The PDK used here is ASAP7 with modified .lib files: the timing, capacitance and power values were changed, while the .lef, .gds and wire RC files are unchanged. All results below are for the modified .lib, and differ from what the original PDK gives.

==> src/rtl/rv32_fetch_stage.sv <==
// rv32_fetch_stage: PC holder and instruction-memory request issuer feeding decode.
// Ports: clk, reset (sync, active-high), stop, stall, branch_taken, branch_target,
//   fetch_decode_buff {pc, generate_nop}, instr_req, instr_addr, instr_ready,
//   perf_fetched, perf_bubbles (live only with `define RV32_FETCH_PERF_EN).

package rv32_pkg;
  typedef logic [31:0] rv32_word;
  typedef struct packed {
    rv32_word pc;
    logic     generate_nop;
  } fetch_decode_buffer_t;
endpackage

module rv32_fetch_stage
  import rv32_pkg::*;
#(
  parameter rv32_word RESET_PC = 32'h0000_0000
) (
  input  logic                 clk,
  input  logic                 reset,
  input  logic                 stop,
  input  logic                 stall,
  input  logic                 branch_taken,
  input  rv32_word             branch_target,
  output fetch_decode_buffer_t fetch_decode_buff,
  output logic                 instr_req,
  output rv32_word             instr_addr,
  input  logic                 instr_ready,
  output rv32_word             perf_fetched,
  output rv32_word             perf_bubbles
);

  typedef enum logic [1:0] {
    S_BOOT,
    S_RUN,
    S_WAIT
  } state_t;

  state_t               state_q, state_d;
  rv32_word             pc_q, pc_d;
  fetch_decode_buffer_t buff_q, buff_d;
  logic                 hold;
  logic                 accept;
  logic                 refuse;

  // A redirect overrides a decode stall; stop overrides everything.
  assign hold = stop | (stall & ~branch_taken);

  always_comb begin
    state_d    = state_q;
    pc_d       = pc_q;
    buff_d     = buff_q;
    instr_req  = 1'b0;
    instr_addr = pc_q;
    accept     = 1'b0;
    refuse     = 1'b0;
    unique case (state_q)
      S_BOOT: begin
        if (!stop) state_d = S_RUN;
      end
      S_RUN, S_WAIT: begin
        instr_req = 1'b1;
        if (stop)
          instr_addr = buff_q.pc;
        else if (branch_taken)
          instr_addr = branch_target;
        else if (stall)
          instr_addr = buff_q.pc;
        else
          instr_addr = pc_q;
        accept = instr_ready & ~hold;
        refuse = ~instr_ready & ~hold;
        if (accept) begin
          buff_d.pc           = instr_addr;
          buff_d.generate_nop = 1'b0;
          pc_d                = instr_addr + 32'd4;
          state_d             = S_RUN;
        end else if (refuse) begin
          // Keep the refused address (possibly a branch target) for retry.
          buff_d.pc           = instr_addr;
          buff_d.generate_nop = 1'b1;
          pc_d                = instr_addr;
          state_d             = S_WAIT;
        end
      end
      default: state_d = S_BOOT;
    endcase
  end

  always_ff @(posedge clk) begin
    if (reset) begin
      state_q             <= S_BOOT;
      pc_q                <= RESET_PC;
      buff_q.pc           <= '0;
      buff_q.generate_nop <= 1'b1;
    end else begin
      state_q <= state_d;
      pc_q    <= pc_d;
      buff_q  <= buff_d;
    end
  end

  assign fetch_decode_buff = buff_q;

`ifdef RV32_FETCH_PERF_EN
  rv32_word fetched_q;
  rv32_word bubbles_q;

  always_ff @(posedge clk) begin
    if (reset) begin
      fetched_q <= '0;
      bubbles_q <= '0;
    end else begin
      if (accept) fetched_q <= fetched_q + 32'd1;
      if (refuse) bubbles_q <= bubbles_q + 32'd1;
    end
  end

  assign perf_fetched = fetched_q;
  assign perf_bubbles = bubbles_q;
`else
  assign perf_fetched = 32'h0;
  assign perf_bubbles = 32'h0;
`endif

endmodule

==> config.mk <==
export PLATFORM = asap7
export DESIGN_NAME = rv32_fetch_stage
export DESIGN_NICKNAME = d
export VERILOG_FILES = /design/src/rtl/rv32_fetch_stage.sv
export SDC_FILE = /design/constraint.sdc
export NUM_CORES = 1
export LEC_CHECK = 0
export ABC_AREA = 1
export BUFFER_PORTS_ARGS = -buffer_cell BUFx2_ASAP7_75t_R
export CAP_MARGIN = 5
export CORE_ASPECT_RATIO = 0.7
export CORE_MARGIN = 2
export CORE_UTILIZATION = 50
export CORNER = TC
export CTS_BUF_LIST = BUFx4_ASAP7_75t_R BUFx8_ASAP7_75t_R
export DETAILED_ROUTE_END_ITERATION = 7
export HOLD_SLACK_MARGIN = 10.0
export PLACE_DENSITY = 0.77
export REMOVE_ABC_BUFFERS = 1
export SKIP_CTS_REPAIR_TIMING = 1
export SLEW_MARGIN = 15
export SYNTH_ARGS = -nofsm -noshare
export SYNTH_HDL_FRONTEND = slang
export SYNTH_SLANG_ARGS = --single-unit
export TC_NLDM_LIB_FILES = /design/modified/asap7sc7p5t_AO_RVT_TT_nldm_211120.lib /design/modified/asap7sc7p5t_INVBUF_RVT_TT_nldm_220122.lib /design/modified/asap7sc7p5t_OA_RVT_TT_nldm_211120.lib /design/modified/asap7sc7p5t_SIMPLE_RVT_TT_nldm_211120.lib /design/modified/asap7sc7p5t_SEQ_RVT_TT_nldm_220123.lib
export TNS_END_PERCENT = 100
==> constraint.sdc <==
# times in ps, capacitances in fF
create_clock -name clk -period 270 [get_ports clk]
set_clock_uncertainty 15 [all_clocks]
set_input_delay 54 -clock clk [delete_from_list [all_inputs] [get_ports clk]]
set_output_delay 54 -clock clk [all_outputs]
set_load 1 [all_outputs]
==> asap7_excerpts/config.mk <==
# Some lines of asap7/config.mk
# A value set with ?= is a default, which the design's own settings replace.
export DONT_USE_CELLS          = *x1p*_ASAP7* *xp*_ASAP7*
export DONT_USE_CELLS          += SDF* ICG*
export MIN_ROUTING_LAYER       ?= M2
export MIN_CLK_ROUTING_LAYER   ?= M4
export MAX_ROUTING_LAYER       ?= M7
==> asap7_excerpts/tech.lef <==
# Some lines of asap7/lef/asap7_tech_1x_201209.lef
LAYER M1
  TYPE ROUTING ;
  DIRECTION VERTICAL ;
  PITCH 0.036 ;
  WIDTH 0.018 ;
END M1
LAYER M2
  TYPE ROUTING ;
  DIRECTION HORIZONTAL ;
  WIDTH 0.018 ;
  PITCH 0.045 0.036 ;
END M2
LAYER M3
  TYPE ROUTING ;
  DIRECTION VERTICAL ;
  PITCH 0.036 ;
  WIDTH 0.018 ;
END M3
LAYER M4
  TYPE ROUTING ;
  DIRECTION HORIZONTAL ;
  PITCH 0.048 ;
  WIDTH 0.024 ;
END M4
LAYER M5
  TYPE ROUTING ;
  DIRECTION VERTICAL ;
  PITCH 0.048 ;
  WIDTH 0.024 ;
END M5
LAYER M6
  TYPE ROUTING ;
  DIRECTION HORIZONTAL ;
  PITCH 0.064 ;
  WIDTH 0.032 ;
END M6
LAYER M7
  TYPE ROUTING ;
  DIRECTION VERTICAL ;
  PITCH 0.064 ;
  WIDTH 0.032 ;
  TYPE ROUTING ;
  DIRECTION VERTICAL ;
END M7
# Some lines of asap7/lef/asap7sc7p5t_28_R_1x_220121a.lef
SITE asap7sc7p5t
  CLASS CORE ;
  SIZE 0.054 BY 0.270 ;
END asap7sc7p5t
==> asap7_excerpts/setRC.tcl <==
# Some lines of asap7/setRC.tcl
# Resistance in kohm and capacitance in fF, per um of wire. Final timing uses extracted values instead.
set_layer_rc -layer M2 -resistance 4.62311E-02 -capacitance 1.84542E-01
set_layer_rc -layer M3 -resistance 3.63251E-02 -capacitance 1.53955E-01
set_layer_rc -layer M4 -resistance 2.03083E-02 -capacitance 1.89434E-01
set_layer_rc -layer M5 -resistance 1.93005E-02 -capacitance 1.71593E-01
set_layer_rc -layer M6 -resistance 1.18619E-02 -capacitance 1.76146E-01
set_layer_rc -layer M7 -resistance 1.25311E-02 -capacitance 1.47030E-01
set_wire_rc -signal -resistance 3.23151E-02 -capacitance 1.73323E-01
set_wire_rc -clock -resistance 5.13971E-02 -capacitance 1.44549E-01
==> asap7_excerpts/modified/cells.lib <==
/* modified .lib (not the original values) */
/* Excerpt of the modified library that the flow read. Cells: for some kinds of gate, the type with
   the most total area after synthesis. It also covers part of the worst setup path after synthesis.
   Delay tables are given for some arcs of that path, cut to the rows and columns near its slews and
   loads. The other tables are samples, cut to their first index points. Units and nominal
   conditions, the same in each file, are given once. Other cells, attributes and tables are
   omitted. */
/* /design/modified/asap7sc7p5t_AO_RVT_TT_nldm_211120.lib (modified) */
library (asap7sc7p5t_AO_RVT_TT_nldm_211120) {
  delay_model : table_lookup;
  capacitive_load_unit (1,ff);
  leakage_power_unit : "1pW";
  time_unit : "1ps";
  voltage_unit : "1V";
  nom_voltage : 0.7;
  lu_table_template (delay_template_7x7_x1) {
    variable_1 : input_net_transition;
    variable_2 : total_output_net_capacitance;
  }
  power_lut_template (power_template_7x7_x1) {
    variable_1 : input_transition_time;
    variable_2 : total_output_net_capacitance;
  }
  cell (AO21x1_ASAP7_75t_R) {
    area : 0.08748;
    leakage_power () {
      value : 143.173;
    }
    pin (Y) {
      direction : output;
      function : "(A1 * A2) + (B)";
      max_capacitance : 46.08;
      internal_power () {
        related_pin : "B";
        when : "(!A1 * !A2)";
        rise_power (power_template_7x7_x1) {
          index_1 ("5, 10, 20");
          index_2 ("0.72, 1.44, 2.88");
          values ( \
            "0.0616539, 0.0641269, 0.0661515", \
            "0.0591163, 0.0614496, 0.0635486", \
            "0.05663, 0.0585964, 0.0612452" \
          );
        }
      }
    }
    pin (A1) {
      direction : input;
      capacitance : 0.606067;
    }
    pin (A2) {
      direction : input;
      capacitance : 0.621322;
    }
    pin (B) {
      direction : input;
      capacitance : 0.622103;
    }
  }
  cell (AOI21x1_ASAP7_75t_R) {
    area : 0.11664;
    pin (Y) {
      direction : output;
      function : "(!A1 * !B) + (!A2 * !B)";
      max_capacitance : 23.04;
      timing () {
        related_pin : "A2";
        timing_sense : negative_unate;
        timing_type : combinational;
        cell_fall (delay_template_7x7_x1) {
          index_1 ("10, 20");
          index_2 ("0.72, 1.44");
          values ( \
            "5.41473, 6.68352", \
            "6.57894, 8.01684" \
          );
        }
      }
    }
    pin (A1) {
      direction : input;
      capacitance : 1.21265;
    }
    pin (A2) {
      direction : input;
      capacitance : 1.04999;
    }
    pin (B) {
      direction : input;
      capacitance : 1.23646;
    }
  }
}
/* /design/modified/asap7sc7p5t_INVBUF_RVT_TT_nldm_220122.lib (modified) */
library (asap7sc7p5t_INVBUF_RVT_TT_nldm_211120) {
  lu_table_template (delay_template_7x7_x1) {
    variable_1 : input_net_transition;
    variable_2 : total_output_net_capacitance;
  }
  cell (BUFx2_ASAP7_75t_R) {
    area : 0.0729;
    leakage_power () {
      value : 174.625;
    }
    pin (Y) {
      direction : output;
      function : "A";
      max_capacitance : 92.16;
    }
    pin (A) {
      direction : input;
      capacitance : 0.609078;
    }
  }
  cell (BUFx6f_ASAP7_75t_R) {
    area : 0.1458;
    pin (Y) {
      direction : output;
      function : "A";
      max_capacitance : 184.32;
      timing () {
        related_pin : "A";
        timing_sense : positive_unate;
        timing_type : combinational;
        cell_fall (delay_template_7x7_x1) {
          index_1 ("5, 10, 20");
          index_2 ("5.76, 11.52, 23.04");
          values ( \
            "17.3801, 20.9895, 27.4323", \
            "19.1388, 22.7555, 29.2081", \
            "22.5397, 26.1568, 32.5941" \
          );
        }
      }
    }
    pin (A) {
      direction : input;
      capacitance : 1.37127;
    }
  }
  cell (INVx1_ASAP7_75t_R) {
    area : 0.04374;
    leakage_power () {
      value : 33.7648;
    }
    pin (Y) {
      direction : output;
      function : "!A";
      max_capacitance : 46.08;
      timing () {
        related_pin : "A";
        timing_sense : negative_unate;
        timing_type : combinational;
        cell_rise (delay_template_7x7_x1) {
          index_1 ("5, 10");
          index_2 ("0.72, 1.44");
          values ( \
            "6.56179, 9.34919", \
            "8.26439, 11.0351" \
          );
        }
      }
    }
    pin (A) {
      direction : input;
      capacitance : 0.533138;
    }
  }
}
/* /design/modified/asap7sc7p5t_OA_RVT_TT_nldm_211120.lib (modified) */
library (asap7sc7p5t_OA_RVT_TT_nldm_211120) {
  lu_table_template (delay_template_7x7_x1) {
    variable_1 : input_net_transition;
    variable_2 : total_output_net_capacitance;
  }
  cell (OA211x2_ASAP7_75t_R) {
    area : 0.11664;
    leakage_power () {
      value : 180.628;
    }
    pin (Y) {
      direction : output;
      function : "(A1 * B * C) + (A2 * B * C)";
      max_capacitance : 92.16;
      timing () {
        related_pin : "A1";
        timing_sense : positive_unate;
        timing_type : combinational;
        cell_rise (delay_template_7x7_x1) {
          index_1 ("5, 10");
          index_2 ("1.44, 2.88");
          values ( \
            "25.7887, 29.8929", \
            "27.17, 31.2792" \
          );
        }
      }
    }
    pin (A1) {
      direction : input;
      capacitance : 0.502735;
    }
    pin (A2) {
      direction : input;
      capacitance : 0.532415;
    }
    pin (B) {
      direction : input;
      capacitance : 0.405626;
    }
    pin (C) {
      direction : input;
      capacitance : 0.416588;
    }
  }
}
/* /design/modified/asap7sc7p5t_SIMPLE_RVT_TT_nldm_211120.lib (modified) */
library (asap7sc7p5t_SIMPLE_RVT_TT_nldm_211120) {
  lu_table_template (delay_template_7x7_x1) {
    variable_1 : input_net_transition;
    variable_2 : total_output_net_capacitance;
  }
  power_lut_template (power_template_7x7_x1) {
    variable_1 : input_transition_time;
    variable_2 : total_output_net_capacitance;
  }
  cell (AND2x2_ASAP7_75t_R) {
    area : 0.08748;
    leakage_power () {
      value : 178.245;
    }
    pin (Y) {
      direction : output;
      function : "(A * B)";
      max_capacitance : 92.16;
    }
    pin (A) {
      direction : input;
      capacitance : 0.497826;
    }
    pin (B) {
      direction : input;
      capacitance : 0.542112;
    }
  }
  cell (AND3x1_ASAP7_75t_R) {
    area : 0.08748;
    pin (Y) {
      direction : output;
      function : "(A * B * C)";
      max_capacitance : 46.08;
      timing () {
        related_pin : "B";
        timing_sense : positive_unate;
        timing_type : combinational;
        cell_rise (delay_template_7x7_x1) {
          index_1 ("10, 20, 40");
          index_2 ("0.72, 1.44, 2.88");
          values ( \
            "15.6651, 18.0955, 22.2897", \
            "17.1352, 19.5517, 23.74", \
            "19.6663, 22.1656, 26.4177" \
          );
        }
      }
    }
    pin (A) {
      direction : input;
      capacitance : 0.607448;
    }
    pin (B) {
      direction : input;
      capacitance : 0.569605;
    }
    pin (C) {
      direction : input;
      capacitance : 0.568859;
    }
  }
  cell (NAND2x1_ASAP7_75t_R) {
    area : 0.08748;
    leakage_power () {
      value : 90.3231;
    }
    pin (Y) {
      direction : output;
      function : "(!A) + (!B)";
      max_capacitance : 46.08;
      timing () {
        related_pin : "B";
        timing_sense : negative_unate;
        timing_type : combinational;
        cell_fall (delay_template_7x7_x1) {
          index_1 ("10, 20, 40");
          index_2 ("1.44, 2.88");
          values ( \
            "8.11686, 11.3875", \
            "10.356, 14.0191", \
            "13.3504, 18.302" \
          );
        }
      }
    }
    pin (A) {
      direction : input;
      capacitance : 1.0991;
    }
    pin (B) {
      direction : input;
      capacitance : 1.09927;
    }
  }
  cell (NOR2x1_ASAP7_75t_R) {
    area : 0.08748;
    leakage_power () {
      value : 53.3408;
    }
    pin (Y) {
      direction : output;
      function : "(!A * !B)";
      max_capacitance : 46.08;
      timing () {
        related_pin : "A";
        timing_sense : negative_unate;
        timing_type : combinational;
        cell_rise (delay_template_7x7_x1) {
          index_1 ("5, 10, 20, 40");
          index_2 ("1.44, 2.88");
          values ( \
            "7.91469, 11.534", \
            "8.91379, 12.5519", \
            "10.6858, 14.3435", \
            "13.1919, 17.5046" \
          );
        }
      }
      timing () {
        related_pin : "B";
        timing_sense : negative_unate;
        timing_type : combinational;
        cell_fall (delay_template_7x7_x1) {
          index_1 ("10, 20");
          index_2 ("1.44, 2.88");
          values ( \
            "7.38669, 10.5247", \
            "9.49382, 12.7149" \
          );
        }
      }
      internal_power () {
        related_pin : "B";
        rise_power (power_template_7x7_x1) {
          index_1 ("5, 10");
          index_2 ("0.72, 1.44");
          values ( \
            "0.164218, 0.167437", \
            "0.159012, 0.163964" \
          );
        }
      }
    }
    pin (A) {
      direction : input;
      capacitance : 0.941278;
    }
    pin (B) {
      direction : input;
      capacitance : 0.956149;
    }
  }
  cell (OR3x1_ASAP7_75t_R) {
    area : 0.08748;
    leakage_power () {
      value : 85.9443;
    }
    pin (Y) {
      direction : output;
      function : "(A) + (B) + (C)";
      max_capacitance : 46.08;
      timing () {
        related_pin : "A";
        timing_sense : positive_unate;
        timing_type : combinational;
        cell_rise (delay_template_7x7_x1) {
          index_1 ("5, 10");
          index_2 ("0.72, 1.44");
          values ( \
            "13.1717, 16.2013", \
            "14.8306, 17.8546" \
          );
        }
      }
    }
    pin (A) {
      direction : input;
      capacitance : 0.467292;
    }
    pin (B) {
      direction : input;
      capacitance : 0.436919;
    }
    pin (C) {
      direction : input;
      capacitance : 0.437145;
    }
  }
  cell (TIELOx1_ASAP7_75t_R) {
    area : 0.04374;
    leakage_power () {
      value : 1.19202;
    }
    pin (L) {
      direction : output;
      function : "0";
    }
  }
  cell (XOR2x2_ASAP7_75t_R) {
    area : 0.16038;
    leakage_power () {
      value : 275.189;
    }
    pin (Y) {
      direction : output;
      function : "(A * !B) + (!A * B)";
      max_capacitance : 92.16;
      timing () {
        related_pin : "A";
        timing_sense : positive_unate;
        timing_type : combinational;
        when : "!B";
        cell_rise (delay_template_7x7_x1) {
          index_1 ("5, 10, 20");
          index_2 ("1.44, 2.88, 5.76");
          values ( \
            "17.9179, 20.9567, 26.1647", \
            "18.8562, 21.893, 27.1009", \
            "20.5961, 23.6186, 28.8084" \
          );
        }
      }
    }
    pin (A) {
      direction : input;
      capacitance : 0.939254;
    }
    pin (B) {
      direction : input;
      capacitance : 0.991472;
    }
  }
}
/* /design/modified/asap7sc7p5t_SEQ_RVT_TT_nldm_220123.lib (modified) */
library (asap7sc7p5t_SEQ_RVT_TT_nldm_220123) {
  lu_table_template (delay_template_7x7) {
    variable_1 : input_net_transition;
    variable_2 : total_output_net_capacitance;
  }
  power_lut_template (passive_power_template_7x1) {
    variable_1 : input_transition_time;
  }
  cell (DFFHQNx1_ASAP7_75t_R) {
    area : 0.2916;
    leakage_power () {
      value : 245.819;
    }
    pin (QN) {
      direction : output;
      function : "IQN";
      max_capacitance : 46.08;
      timing () {
        related_pin : "CLK";
        timing_sense : non_unate;
        timing_type : rising_edge;
        cell_rise (delay_template_7x7) {
          index_1 ("5, 10");
          index_2 ("0.72, 1.44, 2.88");
          values ( \
            "34.6953, 38.3013, 44.1742", \
            "35.9724, 39.5824, 45.4566" \
          );
        }
      }
    }
    pin (CLK) {
      direction : input;
      capacitance : 0.427262;
      internal_power () {
        when : "(!D * !QN)";
        fall_power (passive_power_template_7x1) {
          index_1 ("5, 10, 20");
          values ( \
            "0.59679, 0.593221, 0.587086" \
          );
        }
      }
    }
    pin (D) {
      direction : input;
      capacitance : 0.50294;
    }
    ff (IQN,IQNN) {
      clocked_on : "CLK";
      next_state : "!D";
    }
  }
}
The following results are with the modified .lib, not the original.
Word level (Yosys, flattened, before mapping) --
Index checks and enable logic that the tools add are counted. Widths: inputs -> output; s select.
Word-level totals: output and inout bits 130, bits of input ports 38, flip-flop bits (word level) 67, logic and storage cells 35
Cells by class: reduce and logical (&&, ||, !) cells 5, muxes and demuxes 14, add/sub/neg operators 1, equality and inequality tests 4, bitwise logic cells 7
Operators by type and width (number):
- $mux 32 | 7
- $mux 33 | 2
- $add 32x3->32 const B | 1
- $mux 2 | 3
- $pmux 2 s2 | 1
- $reduce_and 2->1 | 2
- $and 1x1->1 | 3
- $ne 3x3->1 const B | 1
- $not 1->1 | 3
- $eq 2x1->1 const B | 1
- $eq 2x2->1 const B | 1
- $logic_not 2->1 | 1
- $ne 2x2->1 const B | 1
- $reduce_bool 2->1 | 1
- $reduce_or 2->1 | 1
- $mux 1 | 1
- $or 1x1->1 | 1

Logic depth before layout (Yosys ltp) --
depth in word-level cells 8, mapped depth 13, gate-level depth less buffers 11

Worst setup path after synthesis --
No wires, ideal clock.
path type input to register, start input port stop, end register pc_q[31], cell stages on the path 12, library setup time 15.0 ps, data required time 240.0 ps, buffers on the path 3, arrival 222.9 ps, path slack 17.0 ps, path through BUFx6f -> AOI21x1 -> BUFx6f -> BUFx12f -> NOR2x1 -> NOR2x2 -> NAND2x1 -> NOR2x1 -> AND3x1 -> AND4x1 -> AOI21x1 -> AOI21x1
On the way: word-level cells in the longest chain between the ends 5, elaborated cells on any way between the ends 11, classes of those cells 1 x add/sub; 4 x mux; 4 x bitwise; 2 x reduce/logical
RTL lines:
- from (decl) | RTL line 21 | input logic stop,
- parallel branches: the longest is 5 deep, another holds $add 32x3->32
- to (signal assigned) | RTL line 98 | pc_q <= pc_d;
- to (decl) | RTL line 40 | rv32_word pc_q, pc_d;
Parallel ways; which one is timed is not known. The select of a mux whose other input is x is not followed. A chain may end at the register's enable or synchronous reset.

Worst setup path in the final report --
start register state_q[0], end output port instr_addr[14]
On the way: word-level cells in the longest chain between the ends 3, elaborated cells on any way between the ends 4, classes of those cells 2 x eq/ne; 1 x mux; 1 x reduce/logical
RTL lines:
- from (decl) | RTL line 39 | state_t state_q, state_d;
- from (signal assigned) | RTL line 97 | state_q <= state_d;
- $eq 2x1->1 / $eq 2x2->1 (equally long branches) | RTL line 57 | unique case (state_q)
- $reduce_or 2->1 * | RTL line 57
- $mux 32 * | RTL line 57
- to (decl) | RTL line 27 | output rv32_word instr_addr,
Mark *: on every way between the ends. The rest lies on a longest branch, timed or not.

Cells and area after synthesis, for the excerpt's cell types --
Instances and area:
- DFFHQNx1 | number 65, area of all instances 18.954 sq um
- NOR2x1 | number 107, area of all instances 9.360 sq um
- AO21x1 | number 84, area of all instances 7.348 sq um
- BUFx2 | number 93, area of all instances 6.780 sq um
- AOI21x1 | number 47, area of all instances 5.482 sq um
- NAND2x1 | number 56, area of all instances 4.899 sq um
- AND2x2 | number 50, area of all instances 4.374 sq um
- INVx1 | number 98, area of all instances 4.287 sq um
- OA211x2 | number 26, area of all instances 3.033 sq um
- AND3x1 | number 29, area of all instances 2.537 sq um
- BUFx6f | number 5, area of all instances 0.729 sq um
- OR3x1 | number 2, area of all instances 0.175 sq um
- XOR2x2 | number 1, area of all instances 0.160 sq um
- TIELOx1 | number 1, area of all instances 0.044 sq um
- other types (20) | number 101, area of all instances 13.705 sq um
- all cells | number 765, area of all instances 81.867 sq um

Worst setup path after synthesis, arc by arc --
No wires, ideal clock.
Launch: path type input to register, input arrival 54.0 ps
Arcs:
- BUFx6f | arc A->Y, edge in and out fall->fall, slew at the input 0.0 ps, load 7.36 fF, arc delay 16.6 ps, arrival at the output 70.6 ps
- AOI21x1 | arc B->Y, edge in and out fall->rise, slew at the input 12.5 ps, load 3.54 fF, arc delay 14.3 ps, arrival at the output 84.9 ps
- BUFx6f | arc A->Y, edge in and out rise->rise, slew at the input 22.6 ps, load 10.86 fF, arc delay 25.5 ps, arrival at the output 110.4 ps
- BUFx12f | arc A->Y, edge in and out rise->rise, slew at the input 19.5 ps, load 9.86 fF, arc delay 21.0 ps, arrival at the output 131.4 ps
- NOR2x1 | arc B->Y, edge in and out rise->fall, slew at the input 12.3 ps, load 1.81 fF, arc delay 8.7 ps, arrival at the output 140.1 ps
- NOR2x2 | arc A->Y, edge in and out fall->rise, slew at the input 11.8 ps, load 3.93 fF, arc delay 10.5 ps, arrival at the output 150.6 ps
- NAND2x1 | arc B->Y, edge in and out rise->fall, slew at the input 14.7 ps, load 1.88 fF, arc delay 10.2 ps, arrival at the output 160.8 ps
- NOR2x1 | arc A->Y, edge in and out fall->rise, slew at the input 12.9 ps, load 2.54 fF, arc delay 12.2 ps, arrival at the output 173.0 ps
- AND3x1 | arc B->Y, edge in and out rise->rise, slew at the input 16.9 ps, load 1.22 fF, arc delay 18.4 ps, arrival at the output 191.4 ps
- AND4x1 | arc A->Y, edge in and out rise->rise, slew at the input 11.1 ps, load 1.05 fF, arc delay 19.3 ps, arrival at the output 210.7 ps
- AOI21x1 | arc A2->Y, edge in and out rise->fall, slew at the input 11.4 ps, load 1.05 fF, arc delay 6.2 ps, arrival at the output 216.9 ps
- AOI21x1 | arc A2->Y, edge in and out fall->rise, slew at the input 7.6 ps, load 0.50 fF, arc delay 6.1 ps, arrival at the output 222.9 ps
End of the path: arrival 222.9 ps, data required time 240.0 ps, path slack 17.0 ps

The following results are with the modified .lib, not the original.
==> impl_results.md <==
- Crit Reg-Reg Startpoint: state_q[0]
- GPL Wtd Cong: 0.607
- LEAKAGE: 94.1 nW
- Crit path max-delay cell type: DFFHQNx1
- Crit path largest cell delay: 47 ps
- Yosys cell types: 34
- Hold Path Depth: 5
- Chip Width: 19.3 um
- Syn Area/Cell: 0.107 um2
- Worst r2r dst: pc_q[30]
- Routed M2 length: 842 um
- CTS root buf: BUFx4
- HPWL Detailed: 1750 um
- DRT Pass-1 Iters: 4
- Gr ovfl total: 0
- Sink Count: 65
- Die height: 14.7 um
- Share of the synthesized area in the top cell type: 0.232
- Dominant cell type by area after synthesis: DFFHQNx1
- Sequential Power Share: 0.385
- Routed M3 length: 934 um
- Post-Layout Cell Count: 999
- Num CTS Buffers: 9
- CTS clock-pin slew for the worst setup and hold paths: 21 ps
- Post-route ant nets: 0
- Die area: 284 um2
- Startpoint types: flop
- Fmax: 3.35 GHz
- Port Buffers: 103
- Top cells by area, synth: DFFHQNx1, NOR2x1, AO21x1
- Hold Path Class: input pin to flop
- Critical Path Sink Type: output port
- Vias in the first global route: 5991
- Switching fraction of total power: 0.361
- Routed WL per cell: 2.23 um
- P_int: 0.000575 W
- Hold Vio Cnt, Final: 0
- Drt initial violations: 124
- M4 routed WL: 360 um
- Switch Pwr: 0.000325 W
- Post-synthesis sequential area ratio: 0.232
- Core area: 160 um2
- Clock latency on the worst-skew pair: 62 ps
- DR vias/cell: 6.86
- Period utilization: 1.11
- Failing checks: setup timing
- Crit path DAT: 230 ps
- Total power: 0.000901 W
- Mapped Area: 81.9 um2
- Routed WL: 2230 um
- Reg2Reg Depth: 10
- Setup ws final: -28.7 ps
- Syn. warnings: 1
- Worst setup path start: state_q[0]
- Peak supply drop: 3.37 mV
- Slew headroom: 0.671
- Max Cap Viol: 0
- CP Capture Point: instr_addr[14]
- Total power per unit cell area: 9310 mW/mm2
- DRC viols: 0
- Rows: 39
- Area grow syn2layout: 18.1%
- Initial Utilization: 0.511
- Yosys reg bits: 65
- Via count: 6856
- Setup violators final: 33
- Worst-case clock buffer depth: 2
- First-pass GRT wire length: 3260 um
- Final core utilization: 0.603
- Top Ports: 168
- WS Path Type: flop to output port
- H-tree depth: 3
- Placed cell count: 979
- Status: complete, but fails checks
- Cell breakdown of the critical path: NAND2x1, NAND2x2, INVx6, BUFx12f, NOR2x1, AO21x1, BUFx3
- Share of cells above drive strength 1: 0.356
- Worst Tran Pin Value: 105 ps
- CTS tree: done
- Largest net degree at the start of global routing: 36
- Most frequent cells in the layout: NOR2x1, INVx1, BUFx2
- Nets: 955
- Syn Inst Count: 765
- Critical Path RT: 201 ps
- Total track usage: 0.0904
- Logic gate share of total power: 0.396
- Power share of the clock group: 0.218
- Unrepaired setup endpoints after global routing: true
- Min Tclk post-route: 299 ps
- Slew Viols, Final: 0
- Ant. Diodes: 0
- Flop2flop setup slack: 19 ps
- Crit-path max FO: 6
- Commonest non-fill, non-tap cell in the layout: NOR2x1
[worst min-delay path by stage]
| stage | start | to | slack, ps |
|---|---|---|---|
| 2_1_floorplan | fetch_decode_buff[31] | fetch_decode_buff[31] | 25 |
| 3_3_place_gp | fetch_decode_buff[31] | fetch_decode_buff[31] | 26 |
| 3_5_place_dp | fetch_decode_buff[31] | fetch_decode_buff[31] | 26 |
| 4_1_cts | branch_target[0] | pc_q[0] | 15 |
| 5_1_grt | branch_target[0] | pc_q[0] | 14 |
| 6_report | branch_target[19] | pc_q[19] | 18 |
[metrics by stage]
step	setup WS (ps)	hold slack (ps)	cell area, um2	TNS (ps)
global route	-36.9	14.5	96.7	-1120
detailed placement	-18.1	26.1	93.7	-539
CTS	-48.7	15.3	95.3	-1462
finish	-28.7	17.6	96.7	-819
floorplan	-198	24.5	76.2	-10759
global placement	-16.8	26.2	93.7	-440
[registers in the layout, summed over array words and instances, names as in the netlist]
register	cells
fetch_decode_buff	31
pc_q	32
state_q	2
[synthesized netlist by cell type]
cell / n
AOI211x1: 12
OAI22x1: 2
OAI21x1: 1
AOI21x1: 47
INVx2: 6
AO22x1: 2
TIELOx1: 1
AND3x1: 29
BUFx3: 5
NAND3x1: 4
XOR2x2: 1
NOR2x2: 9
OR3x1: 2
AO21x1: 84
AO32x1: 1
DFFHQNx1: 65
BUFx12f: 1
INVx3: 1
INVx1: 98
AND4x1: 10
NAND2x1: 56
NOR2x1: 107
AND5x1: 1
AND4x2: 2
OA211x2: 26
OA21x2: 22
BUFx4f: 2
NOR3x2: 3
AOI22x1: 5
BUFx6f: 5
NOR3x1: 7
BUFx2: 93
AO31x2: 5
AND2x2: 50
[area by class of cell]
class	instances	area [um2]
fill	920	63.6
multi-input combinational	488	49.9
sequential	65	19.0
timing repair buffer	184	16.5
inverter	105	4.80
tie	64	2.80
tap	78	2.27
clock buffer	11	1.27
clock inverter	4	0.262
[kinds of logic (layout without fill, tap and decap cells)]
| kind of cell | count (synthesis) | count (layout) | share of synthesized area |
|---|---|---|---|
| AND/OR/NAND/NOR | 280 | 280 | 0.326 |
| XOR/XNOR | 1 | 1 | 0.00196 |
| buffers and inverters | 211 | 304 | 0.161 |
| other | 1 | 64 | 0.000534 |
| flip-flops | 65 | 65 | 0.232 |
| AO/OA/AOI/OAI | 207 | 207 | 0.280 |
[worst max-delay path: cells and delay by family (launching register included)]
family,cells,cell delay (ps)
simple gates,3,46
compound gates,1,15
buf+inv,3,57
flops,1,47
[metal layers]
metal	GRT usage	share of wire
M3	0.162	0.42
M2	0.222	0.38
M4	0.0390	0.16
M6	0	0
M7	0	0
M5	0.0198	0.041
[power by group through the flow]
stage | registers, W | logic, W | clock network, W
2_1_floorplan | 0.000357 | 0.000204 | 0
3_3_place_gp | 0.000358 | 0.000333 | 0
5_1_grt | 0.000348 | 0.000375 | 0.000206
4_1_cts | 0.000347 | 0.000336 | 0.000198
6_report | 0.000347 | 0.000357 | 0.000197
3_5_place_dp | 0.000358 | 0.000335 | 0
(Power assumes the default switching activity.)
